## src/rtl/output_channel_buffer_bank_pkg.sv

```systemverilog
// Shared sizing constants for the PE write-back output channel buffers.
package output_channel_buffer_bank_pkg;

    localparam int TIA_NUM_OUTPUT_CHANNELS        = 4;
    localparam int TIA_WORD_WIDTH                 = 32;
    localparam int TIA_TAG_WIDTH                  = 2;
    localparam int TIA_CHANNEL_BUFFER_FIFO_DEPTH  = 4;
    localparam int TIA_CHANNEL_BUFFER_COUNT_WIDTH = 3;

    typedef struct packed {
        logic [TIA_TAG_WIDTH-1:0]  tag;
        logic [TIA_WORD_WIDTH-1:0] data;
    } tagged_word_t;

endpackage

```

## src/rtl/output_channel_buffer_bank_fifo.sv

```systemverilog
// Single-channel tagged FIFO with registered occupancy and a sticky overflow flag.
module output_channel_buffer_bank_fifo
    import output_channel_buffer_bank_pkg::*;
#(
    parameter int WORD_WIDTH  = TIA_WORD_WIDTH,
    parameter int TAG_WIDTH   = TIA_TAG_WIDTH,
    parameter int DEPTH       = TIA_CHANNEL_BUFFER_FIFO_DEPTH,
    parameter int COUNT_WIDTH = TIA_CHANNEL_BUFFER_COUNT_WIDTH
)
(
    input  logic                   clock,
    input  logic                   reset,
    input  logic                   enqueue,
    input  logic [TAG_WIDTH-1:0]   enqueue_tag,
    input  logic [WORD_WIDTH-1:0]  enqueue_data,
    output logic                   valid,
    output logic [TAG_WIDTH-1:0]   tag,
    output logic [WORD_WIDTH-1:0]  data,
    input  logic                   ready,
    output logic [COUNT_WIDTH-1:0] count,
    output logic                   overflow_error
);

    localparam int PTR_WIDTH = $clog2(DEPTH);
    localparam int ENTRY_WIDTH = TAG_WIDTH + WORD_WIDTH;

    logic [ENTRY_WIDTH-1:0] mem [DEPTH];
    logic [PTR_WIDTH-1:0]   rptr;
    logic [PTR_WIDTH-1:0]   wptr;
    logic                   full;
    logic                   deq;
    logic                   enq;

    assign valid = (count != '0);
    assign full  = (count == COUNT_WIDTH'(DEPTH));
    assign deq   = valid & ready;
    // A pop in the same cycle frees the slot, so a full channel still accepts.
    assign enq   = enqueue & (~full | deq);

    always_comb begin
        tag  = '0;
        data = '0;
        if (valid) begin
            {tag, data} = mem[rptr];
        end
    end

    always_ff @(posedge clock) begin
        if (enq) begin
            mem[wptr] <= {enqueue_tag, enqueue_data};
        end
    end

    always_ff @(posedge clock or negedge reset) begin
        if (!reset) begin
            rptr           <= '0;
            wptr           <= '0;
            count          <= '0;
            overflow_error <= 1'b0;
        end else begin
            if (enq) begin
                wptr <= wptr + PTR_WIDTH'(1);
            end
            if (deq) begin
                rptr <= rptr + PTR_WIDTH'(1);
            end
            case ({enq, deq})
                2'b10:   count <= count + COUNT_WIDTH'(1);
                2'b01:   count <= count - COUNT_WIDTH'(1);
                default: count <= count;
            endcase
            if (enqueue && full && !deq) begin
                overflow_error <= 1'b1;
            end
        end
    end

endmodule

```

## src/rtl/output_channel_buffer_bank.sv

```systemverilog
// Bank of independent output channel FIFOs fed by the write-back OCI mask (multicast capable).
module output_channel_buffer_bank
    import output_channel_buffer_bank_pkg::*;
#(
    parameter int NUM_CHANNELS = TIA_NUM_OUTPUT_CHANNELS,
    parameter int WORD_WIDTH   = TIA_WORD_WIDTH,
    parameter int TAG_WIDTH    = TIA_TAG_WIDTH,
    parameter int DEPTH        = TIA_CHANNEL_BUFFER_FIFO_DEPTH,
    parameter int COUNT_WIDTH  = TIA_CHANNEL_BUFFER_COUNT_WIDTH
)
(
    input  logic                                clock,
    input  logic                                reset,
    input  logic [NUM_CHANNELS-1:0]             enqueue_oci,
    input  logic [TAG_WIDTH-1:0]                enqueue_tag,
    input  logic [WORD_WIDTH-1:0]               enqueue_data,
    output logic [NUM_CHANNELS-1:0]             output_channel_valid,
    output logic [NUM_CHANNELS*TAG_WIDTH-1:0]   output_channel_tags,
    output logic [NUM_CHANNELS*WORD_WIDTH-1:0]  output_channel_data,
    input  logic [NUM_CHANNELS-1:0]             output_channel_ready,
    output logic [NUM_CHANNELS*COUNT_WIDTH-1:0] output_channel_counts,
    output logic [NUM_CHANNELS-1:0]             overflow_error
);

    for (genvar i = 0; i < NUM_CHANNELS; i++) begin : g_channel
        output_channel_buffer_bank_fifo #(
            .WORD_WIDTH  (WORD_WIDTH),
            .TAG_WIDTH   (TAG_WIDTH),
            .DEPTH       (DEPTH),
            .COUNT_WIDTH (COUNT_WIDTH)
        ) u_fifo (
            .clock          (clock),
            .reset          (reset),
            .enqueue        (enqueue_oci[i]),
            .enqueue_tag    (enqueue_tag),
            .enqueue_data   (enqueue_data),
            .valid          (output_channel_valid[i]),
            .tag            (output_channel_tags[i*TAG_WIDTH +: TAG_WIDTH]),
            .data           (output_channel_data[i*WORD_WIDTH +: WORD_WIDTH]),
            .ready          (output_channel_ready[i]),
            .count          (output_channel_counts[i*COUNT_WIDTH +: COUNT_WIDTH]),
            .overflow_error (overflow_error[i])
        );
    end

endmodule

```

## config.mk

```make
export PLATFORM = asap7
export DESIGN_NAME = output_channel_buffer_bank
export DESIGN_NICKNAME = d
export VERILOG_FILES = /design/src/rtl/output_channel_buffer_bank_pkg.sv /design/src/rtl/output_channel_buffer_bank_fifo.sv /design/src/rtl/output_channel_buffer_bank.sv
export SDC_FILE = /design/constraint.sdc
export NUM_CORES = 1
export LEC_CHECK = 0
export ABC_CLOCK_PERIOD_IN_PS = 165
export BUFFER_PORTS_ARGS = -buffer_cell BUFx2_ASAP7_75t_R
export CAP_MARGIN = 40
export CELL_PAD_IN_SITES_DETAIL_PLACEMENT = 1
export CELL_PAD_IN_SITES_GLOBAL_PLACEMENT = 2
export CORE_MARGIN = 1.2
export CORE_UTILIZATION = 36
export CORNER = BC
export CTS_CLUSTER_SIZE = 12
export DETAILED_ROUTE_END_ITERATION = 16
export PLACE_DENSITY_LB_ADDON = 0.12
export SLEW_MARGIN = 20
export SYNTH_ARGS = -nofsm -noshare
export SYNTH_HDL_FRONTEND = slang
export SYNTH_SLANG_ARGS = --single-unit
```

## constraint.sdc

```tcl
# times in ps, capacitances in fF
create_clock -name clock -period 165 [get_ports clock]
set_input_delay 8.25 -clock clock [delete_from_list [all_inputs] [get_ports clock]]
set_output_delay 8.25 -clock clock [all_outputs]
set_load 0.5 [all_outputs]
```

==> impl_metrics.tcl, run 1 <==
set metrics [dict create \
    max-slew-margin-rel_pct 78.4 \
    clock.fmax_mhz 3880 \
    p_leak_nw 291 \
    layout-drive-gt1-share_pct 36.9 \
    wl_m2_mm 4.25 \
    drcViolationCount 0 \
    synth_most_common_cell "DFFHQNx1" \
    p_per_area_nw_per_um2 74700 \
    cts_tree "done" \
    fin_skew_ps 10.5 \
    io_buffers 199 \
    wl_mm 9.96 \
    yosys.cell_types.count 34 \
    synth-async-reset-ratio_pct 5.56 \
    cp_common_cell "BUFx12f" \
    clock_path_buffers 3 \
    grtUsagem3_pct 19.7 \
    gp_congestion 0.549 \
    area_delta_synth_final_pct 18.1 \
    crit_family "buffers and inverters" \
    syn_inst 3110 \
    yosys_most_used_dff "DFFHQNx1" \
    cts_sinks 576 \
    worstSetupPathType "reg -> out" \
    io_pins 200 \
    synth_area_leaders "DFFHQNx1 40%, AO21x1 12%, OA211x2 8.6%, NOR2x1 7.0%, NAND2x1 6.5%" \
    cp_slowest_stage_delay_ps 42 \
    status "complete, but fails checks" \
    ir_drop_uv 19600 \
    vias 28400 \
    dp_hpwl_mm 6.91 \
    violations "negative setup slack" \
    drv_slew 0 \
    fin_crit_ps 258 \
    crit_slowest_cell "DFFASRHQNx1" \
    drt-pass1-iter-count 6 \
    wl_per_cell_microns 2.58 \
    critPathArrivalTime_ps 249 \
    utilization_pct 43.1 \
    crit_buf_inv 4 \
    end_kind "output pin" \
    crit_required_ps 157 \
    detail-route-antenna-nets 0 \
    grt_busiest_layer "M2" \
    fill_cells 6706 \
    whs_ps 11.9 \
    htreeDepth 2 \
    drt_iter0_markers 502 \
    wl_m3_mm 4.99 \
    grt_pass1_vias 27300 \
    grt-ovfl-total 0 \
    dr_wl_m4_microns 486 \
    coreArea_sq_um 1080 \
    grt_max_degree 36 \
    grt_use_m2_pct 21.4 \
    use_m4_pct 1.57 \
    min-delay-path-class "in -> reg" \
    hold_violations 0 \
    antenna-diode-count 0 \
    synthTopCellsByCount "544 x DFFHQNx1, 518 x AO21x1, 314 x NOR2x1, 308 x INVx1, 291 x OA211x2" \
    initial_utilization_pct 36.5 \
    fp.dieW_microns 35.5 \
    yosysSeqAreaShare_pct 43.4 \
    grt_pass1_wl_mm 15.0 \
    rsz0062_at_grt "yes" \
    syn_area_sq_um 393 \
    yosys.area.top_type "DFFHQNx1" \
    row_count 121 \
    ys_ff_latch 576 \
    worst_slew_pin_slew_ps 69.1 \
    die_h_microns 35.5 \
    worstPathMaxFanout 10 \
    cts_buffers 53 \
    cp_cell_sequence "BUFx10, BUFx12f, BUFx12f, NAND2x1, OA211x2, OA21x2, BUFx3" \
    nets 3580 \
    yosys_warnings 1 \
    final-setup-viol-count 703 \
    syn-mean-instance-area_sq_um 0.126 \
    netlist.area_leader.share_pct 40.3 \
    clk_latency_ps 81 \
    root_buffer "BUFx8" \
    worst_setup_path_start_kind "flip-flop" \
    grt_use_total_pct 9.19 \
    clk_pin_slew_worst_paths_ps 10 \
    dieArea_sq_um 1260 \
    detail_route.vias_per_cell 7.36 \
    finalCritPeriodShare_pct 156 \
    cap_violations 0 \
    final.setup.worst_slack_ps -92.5 \
]
==> cells by family after synthesis <==
group	share of synthesized area, %
DFF	43.4
and+or+nand+nor	18.6
other	0.0111
AOI/OAI and AO/OA	27.1
buffers and inverters	10.1
xor gates and xnor gates	0.652
==> worst paths after layout <==
| kind | start | to | slack [ps] | depth (start not counted) |
|---|---|---|---|---|
| max | g_channel[3].u_fifo.rptr[0] | output_channel_data[106] | -93 | 7 |
| min reg2reg | g_channel[2].u_fifo.overflow_error | g_channel[2].u_fifo.overflow_error | 38 | 1 |
| max reg2reg | g_channel[1].u_fifo.count[0] | g_channel[1].u_fifo.mem[3][9] | -50 | 7 |
| max in group asynchronous | reset | g_channel[0].u_fifo.rptr[0] | 91 | 9 |
| min | enqueue_oci[3] | g_channel[3].u_fifo.wptr[0] | 12 | 6 |
| min in group asynchronous | reset | g_channel[1].u_fifo.count[1] | 18 | 8 |
==> routing by layer <==
layer	share of wire (%)	up-vias
M1	-	11100
M2	43	16100
M3	50	905
M4	4.9	211
M5	2.3	0
M6	0	0
M7	0	-
==> per-stage QoR <==
step | instances | TNS [ps] | setup WS, ps | instance area [sq um] | total power, W
2_1_floorplan | 3141 | -3269 | -11.9 | 408 | 0.0252
3_3_place_gp | 3549 | -3962 | -19.4 | 421 | 0.0281
3_5_place_dp | 3549 | -5053 | -20.7 | 421 | 0.0283
4_1_cts | 3825 | -20932 | -94.6 | 458 | 0.0343
5_1_grt | 3853 | -24877 | -104 | 465 | 0.0360
6_report | 3853 | -21498 | -92.5 | 465 | 0.0347
==> registers in the layout (all words and copies together) (netlist names) <==
signal / count
g_channel.u_fifo.rptr: 8
g_channel.u_fifo.overflow_error: 4
g_channel.u_fifo.wptr: 8
g_channel.u_fifo.count: 12
g_channel.u_fifo.mem: 544
==> worst min-delay path: stages <==
cell	delay, ps
BUFx2	10
BUFx2	11
BUFx2	15
BUFx2	22
OA21x2	16
XNOR2x2	17
==> cells in the final DEF (no fill, tap or decap), types with 2 or more instances in the layout <==
cell / n
INVx2: 4
DFFASRHQNx1: 32
AOI21x1: 72
OA211x2: 291
XOR2x2: 3
BUFx4: 5
BUFx16f: 50
NAND2x1: 284
BUFx2: 335
INVx1: 302
NAND2x2: 10
XNOR2x2: 13
AO21x1: 518
NOR2x2: 75
TIEHIx1: 32
BUFx6f: 113
BUFx3: 166
BUFx4f: 10
AND2x2: 5
AND3x1: 151
OAI21x1: 4
OR2x6: 3
DFFHQNx1: 544
NOR2x1: 240
AND2x4: 2
AO32x1: 4
OR4x1: 3
BUFx8: 5
OR2x2: 4
OA21x2: 175
BUFx12f: 29
INVx4: 5
OR3x1: 51
==> final cells by class <==
type	count	area (sq um)	area share [%]
tie cells	32	1.40	0.301
well taps	303	8.84	1.90
clock inverters	1	0.146	0.0314
repair inverters	1	0.117	0.0251
clock buffers	68	17.9	3.84
multi-input cells	1914	188	40.4
flip-flops and latches	576	171	36.8
repair buffers	646	64.0	13.8
inverters	312	14.0	3.00
==> power breakdown <==
group          switching (W)  total (W)  internal [W]
combinational        0.00755     0.0175       0.00995
clock                0.00208    0.00511       0.00302
sequential           0.00192     0.0121        0.0102
==> timing repair <==
| action | in CTS | in global routing |
|---|---|---|
| cloned | 6 | 13 |
| hold buffers | 185 | 0 |
| setup buffers | 16 | 17 |
| resized for setup | 116 | 92 |
| endpoints found under the setup margin | 663 | 703 |
| endpoints found under the hold margin | 607 | 0 |
| pin swaps | 3 | 13 |
Power figures use the tool's default switching activity.
==> inputs of run 2 (changes only) <==
Settings changed: CTS_BUF_LIST from default to BUFx16f_ASAP7_75t_R.
==> run 2 against run 1 <==
Effect of this change:
- the flow still finishes with violations (negative setup slack)
- non-clock buffer count shrank 21
- clock skew shrank 1.8 ps
- worst hold slack lost 3.2 ps
- sequential share of layout area shrank 0.11 points
- combinational power is essentially flat
- die area is the same
- register-to-register slack gained 11 ps
- count of clock-buffer cells in the layout shrank 13
- via count grew 0.81%
- highest routed layer unchanged
==> impl_metrics.tcl, run 2 (synthesized netlist as in run 1, its figures left out) <==
set metrics [dict create \
    io_buffers 199 \
    htreeDepth 2 \
    top_register "g_channel.u_fifo.mem" \
    drv_slew 0 \
    crit_required_ps 157 \
    hold_start "enqueue_data[7]" \
    detail_route.vias_per_cell 7.45 \
    worst_setup_path_start_kind "flip-flop" \
    max-slew-margin-rel_pct 71.9 \
    clock_path_buffers 3 \
    status "complete, but fails checks" \
    row_count 121 \
    crit_slowest_cell "DFFASRHQNx1" \
    fin_crit_ps 245 \
    p_per_area_nw_per_um2 75000 \
    worstSetupPathType "reg -> out" \
    layout_common_cells "544 x DFFHQNx1, 518 x AO21x1, 315 x INVx1" \
    top_regs "g_channel.u_fifo.mem: 544 flops, g_channel.u_fifo.count: 12 flops" \
    rsz0062_at_grt "yes" \
    cts_sinks 576 \
    worst_slew_pin_slew_ps 90.0 \
    r2r_start "g_channel[0].u_fifo.count[1]" \
    antenna-diode-count 0 \
    coreArea_sq_um 1080 \
    grt_pass1_vias 27400 \
    final-setup-viol-count 699 \
    final.setup.worst_slack_ps -79.8 \
    p_leak_nw 295 \
    die_h_microns 35.5 \
    cp_common_cell "BUFx6f" \
    r2r_slack_ps -39 \
    ir_drop_uv 21100 \
    layout-drive-gt1-share_pct 36.4 \
    cap_violations 0 \
    io_pins 200 \
    grt_use_total_pct 9.57 \
    hold_depth 5 \
    drt_iter0_markers 503 \
    finalCritPeriodShare_pct 148 \
    end_kind "output pin" \
    drcViolationCount 0 \
    worstPathMaxFanout 12 \
    utilization_pct 43.2 \
    mostFrequentLayoutCell "DFFHQNx1" \
    worst-r2r-cell-count 7 \
    wl_mm 10.3 \
    dieArea_sq_um 1260 \
    clk_latency_ps 68 \
    root_buffer "BUFx16f" \
    fin_skew_ps 8.66 \
    post-place-ws_ps -20.7 \
    hold_violations 0 \
    ff_latch_area_sq_um 171 \
    cts_tree "done" \
    crit_family "buffers and inverters" \
    gp_congestion 0.549 \
    crit_buf_inv 3 \
    r2r-end "g_channel[0].u_fifo.mem[1][4]" \
    area_delta_synth_final_pct 18.5 \
    initial_utilization_pct 36.5 \
    drt-pass1-iter-count 4 \
    grt-ovfl-total 0 \
    detail-route-antenna-nets 0 \
    grt_pass1_wl_mm 15.4 \
    cp_slowest_stage_delay_ps 45 \
    wl_per_cell_microns 2.69 \
    grt_max_degree 36 \
    cp_cell_sequence "BUFx6f, BUFx6f, NAND2x1, OA211x2, OA21x2, BUFx2" \
    dp_hpwl_mm 6.91 \
    vias 28600 \
    nets 3562 \
    hold_end "g_channel[2].u_fifo.mem[2][7]" \
    min-delay-path-class "in -> reg" \
    clk_pin_slew_worst_paths_ps 9 \
    fp.dieW_microns 35.5 \
    multi_input_area_sq_um 188 \
    violations "negative setup slack" \
    cts_buffers 53 \
    fill_cells 6682 \
    clock.fmax_mhz 4080 \
    critPathArrivalTime_ps 237 \
    largest_reg_flops 544 \
]
[run 2: worst max-delay path by stage]
stage	start	to	slack (ps)	depth (start not counted)
finish	g_channel[0].u_fifo.rptr[0]	output_channel_data[20]	-80	6
floorplan	g_channel[2].u_fifo.count[2]	g_channel[2].u_fifo.mem[1][10]	-12	7
CTS	g_channel[0].u_fifo.rptr[0]	output_channel_data[6]	-85	6
detailed placement	g_channel[1].u_fifo.count[1]	g_channel[1].u_fifo.mem[3][6]	-21	5
global placement	g_channel[1].u_fifo.count[0]	g_channel[1].u_fifo.mem[0][20]	-19	6
global route	g_channel[3].u_fifo.rptr[0]	output_channel_data[115]	-91	7
[run 2: where the power goes]
group / switching, W / leakage [nW] / internal, W
Sequential: 0.00193 / 88.2 / 0.0102
Combinational: 0.00762 / 189 / 0.0101
Clock: 0.00212 / 18.3 / 0.00305
[run 2: worst min-delay path: stages]
cell    delay [ps]
BUFx2           11
BUFx2           12
BUFx2           16
BUFx3           18
AO21x1          15
[run 2: area by class of cell]
type	count	share of cell area (%)
Tie cell	32	0.300
Clock inverter	14	0.153
Inverter	312	2.99
Tap cell	303	1.90
Sequential cell	576	36.6
Timing Repair inverter	1	0.0125
Timing Repair Buffer	625	13.8
Clock buffer	55	3.79
Multi-Input combinational cell	1917	40.4
[run 2: layer usage]
layer / GRT usage, % / wire length, microns / vias to the layer above
M1: - / - / 11100
M2: 22.3 / 4360 / 16300
M3: 20.7 / 5200 / 987
M4: 1.56 / 513 / 208
M5: 1.72 / 233 / 0
M6: 0 / 0 / 0
M7: 0 / 0 / -
[run 2: through the flow]
stage               cell area, sq um  TNS (ps)  hold slack [ps]  std cells  power, W
detailed placement               421     -5053             24.3       3549    0.0283
CTS                              462    -19612           0.0529       3819    0.0348
finish                           466    -22219             8.73       3835    0.0349
global placement                 421     -3962             23.5       3549    0.0281
floorplan                        408     -3269            -8.65       3141    0.0252
global route                     466    -25930             4.88       3835    0.0362
[run 2: timing repair]
item                                    in CTS  in global routing
gates resized for setup                    168                 56
endpoints found under the setup margin     652                704
pin swaps                                   41                 17
setup buffers                               33                  7
gates cloned                                27                  9
hold buffers                               142                  0
hold endpoints to repair                   605                  0
==> inputs of run 3 (changes only) <==
Settings changed: CORE_MARGIN 1.2 to 1, RECOVER_POWER from default to 100.
==> run 3 against run 2 <==
Effect of this change:
- the flow still finishes with violations (negative setup slack)
- sequential share of layout area about the same
- worst setup slack better by 0.88 ps
- highest routed layer unchanged
- die area down 2.2%
- maximum frequency up 0.36%
- critical path depth up 1
- largest power group unchanged
- design area about the same
- global-route usage up 0.19 points
- routed wire length up 1.6%
- count of clock-buffer cells in the layout down 2
- via count up 0.81%
- register-to-register slack better by 4 ps
==> impl_metrics.tcl, run 3 (synthesized netlist as in run 1, its figures left out) <==
set metrics [dict create \
    drt_iter0_markers 591 \
    ir_drop_uv 19200 \
    mostFrequentLayoutCell "DFFHQNx1" \
    finalCritPeriodShare_pct 148 \
    pwr-share-comb_pct 51.0 \
    cts_buffers 53 \
    worstSetupStartpoint "g_channel[0].u_fifo.rptr[0]" \
    status "complete, but fails checks" \
    hold_end "g_channel[1].u_fifo.mem[3][24]" \
    grt_use_total_pct 9.76 \
    power_frac_seq_pct 34.6 \
    grt_pass1_wl_mm 15.3 \
    crit_required_ps 157 \
    hold_start "enqueue_data[24]" \
    post_dp_cell_area_sq_um 423 \
    largest_reg_flops 544 \
    final.setup.worst_slack_ps -78.9 \
    row_count 122 \
    grt_max_degree 36 \
    worst_slew_pin_slew_ps 68.7 \
    vias 28800 \
    io_pins 200 \
    p_per_area_nw_per_um2 75000 \
    layout_common_cells "544 x DFFHQNx1, 518 x AO21x1, 318 x INVx1" \
    rsz0062_at_grt "yes" \
    drv_slew 0 \
    grt_pass1_vias 27100 \
    root_buffer "BUFx16f" \
    fin_skew_ps 9.50 \
    wl_mm 10.5 \
    p_leak_nw 294 \
    hold_violations 0 \
    worstPathMaxFanout 9 \
    finalSetupTns_ps -19401 \
    antenna-diode-count 0 \
    area_delta_synth_final_pct 18.5 \
    max-slew-margin-rel_pct 78.5 \
    worst_setup_path_start_kind "flip-flop" \
    r2r_start "g_channel[3].u_fifo.count[0]" \
    r2r_slack_ps -35 \
    gp_congestion 0.556 \
    dp_hpwl_mm 6.93 \
    grt-ovfl-total 0 \
    critPathArrivalTime_ps 236 \
    final-setup-viol-count 699 \
    layout-drive-gt1-share_pct 36.6 \
    clk_pin_slew_worst_paths_ps 12 \
    worstSetupPathType "reg -> out" \
    detail_route.vias_per_cell 7.48 \
    post-place-ws_ps -20.9 \
    power.internal_w 0.0233 \
    clkPwrFrac_pct 14.4 \
    worst-r2r-cell-count 7 \
    wl_m2_mm 4.53 \
    cts_sinks 576 \
    fp.dieW_microns 35.1 \
    fin_crit_ps 244 \
    cap_violations 0 \
    io_buffers 199 \
    swShare_pct 33.4 \
    die_h_microns 35.1 \
    hold_depth 6 \
    top_regs "g_channel.u_fifo.mem: 544 flops, g_channel.u_fifo.count: 12 flops" \
    coreArea_sq_um 1090 \
    clk_latency_ps 68 \
    r2r-end "g_channel[3].u_fifo.mem[3][10]" \
    clock_path_buffers 3 \
    p_switching_w 0.0117 \
    cts_tree "done" \
    drt-pass1-iter-count 4 \
    nets 3581 \
    htreeDepth 2 \
    clock.fmax_mhz 4100 \
    top_register "g_channel.u_fifo.mem" \
    end_kind "output pin" \
    drcViolationCount 0 \
    detail-route-antenna-nets 0 \
    violations "negative setup slack" \
    min-delay-path-class "in -> reg" \
    dr_wl_m4_microns 506 \
    wl_per_cell_microns 2.72 \
    finalInstanceArea_sq_um 466 \
    wl_m3_mm 5.22 \
    dieArea_sq_um 1230 \
    initial_utilization_pct 36.2 \
]
run 3: metrics by stage:
step / hold slack (ps) / utilization [%] / instances / power [W]
final: 8.86 / 42.9 / 3854 / 0.0349
after global placement: 16.1 / 38.9 / 3569 / 0.0282
after global routing: 6.72 / 42.9 / 3854 / 0.0362
after detailed placement: 16.1 / 38.9 / 3569 / 0.0284
after floorplan: -8.65 / - / 3141 / 0.0252
after CTS: 1.44 / 42.1 / 3799 / 0.0343
run 3: timing repair:
item                                   in CTS  in global routing
endpoints found under the hold margin     605                  0
gates cloned                               10                 23
setup endpoints to repair                 685                706
resized for setup                         144                102
setup buffers                              12                 32
hold buffers                              142                  0
pin swaps                                  13                 60
run 3: layer usage:
layer  GRT usage (%)  share of wire [%]
M7                 0                  0
M6                 0                  0
M5              1.74                2.1
M4              1.40                4.8
M3              20.9                 50
M2              23.1                 43
run 3: worst max-delay path by stage:
stage          slack [ps]  depth (start not counted)                              to
2_1_floorplan         -12                          7  g_channel[2].u_fifo.mem[1][10]
3_3_place_gp          -19                          5   g_channel[1].u_fifo.mem[3][7]
3_5_place_dp          -21                          5   g_channel[1].u_fifo.mem[3][7]
4_1_cts               -84                          8         output_channel_data[57]
5_1_grt               -87                          7         output_channel_data[16]
6_report              -79                          7         output_channel_data[16]
run 3: power by group through the flow:
stage / clock (W) / sequential (W) / combinational, W
floorplan: 0 / 0.0121 / 0.0131
global placement: 0 / 0.0122 / 0.0160
detailed placement: 0 / 0.0123 / 0.0161
CTS: 0.00508 / 0.0121 / 0.0172
global route: 0.00525 / 0.0122 / 0.0187
finish: 0.00501 / 0.0121 / 0.0178
run 3: worst max-delay path, cell delays in order (launching register included):
cell	delay [ps]
DFFASRHQNx1	42
BUFx10	19
BUFx6f	18
BUFx6f	17
NAND2x1	6
OA211x2	25
OA21x2	20
BUFx2	15
run 3: layout make-up:
type,instances,area (sq um)
clock buffer,53,17.0
clock inverter,13,0.569
fill,6678,621
inverter,312,13.8
multi-input combinational,1915,188
sequential,576,171
tap,306,8.92
tie,32,1.40
timing repair buffer,647,65.5
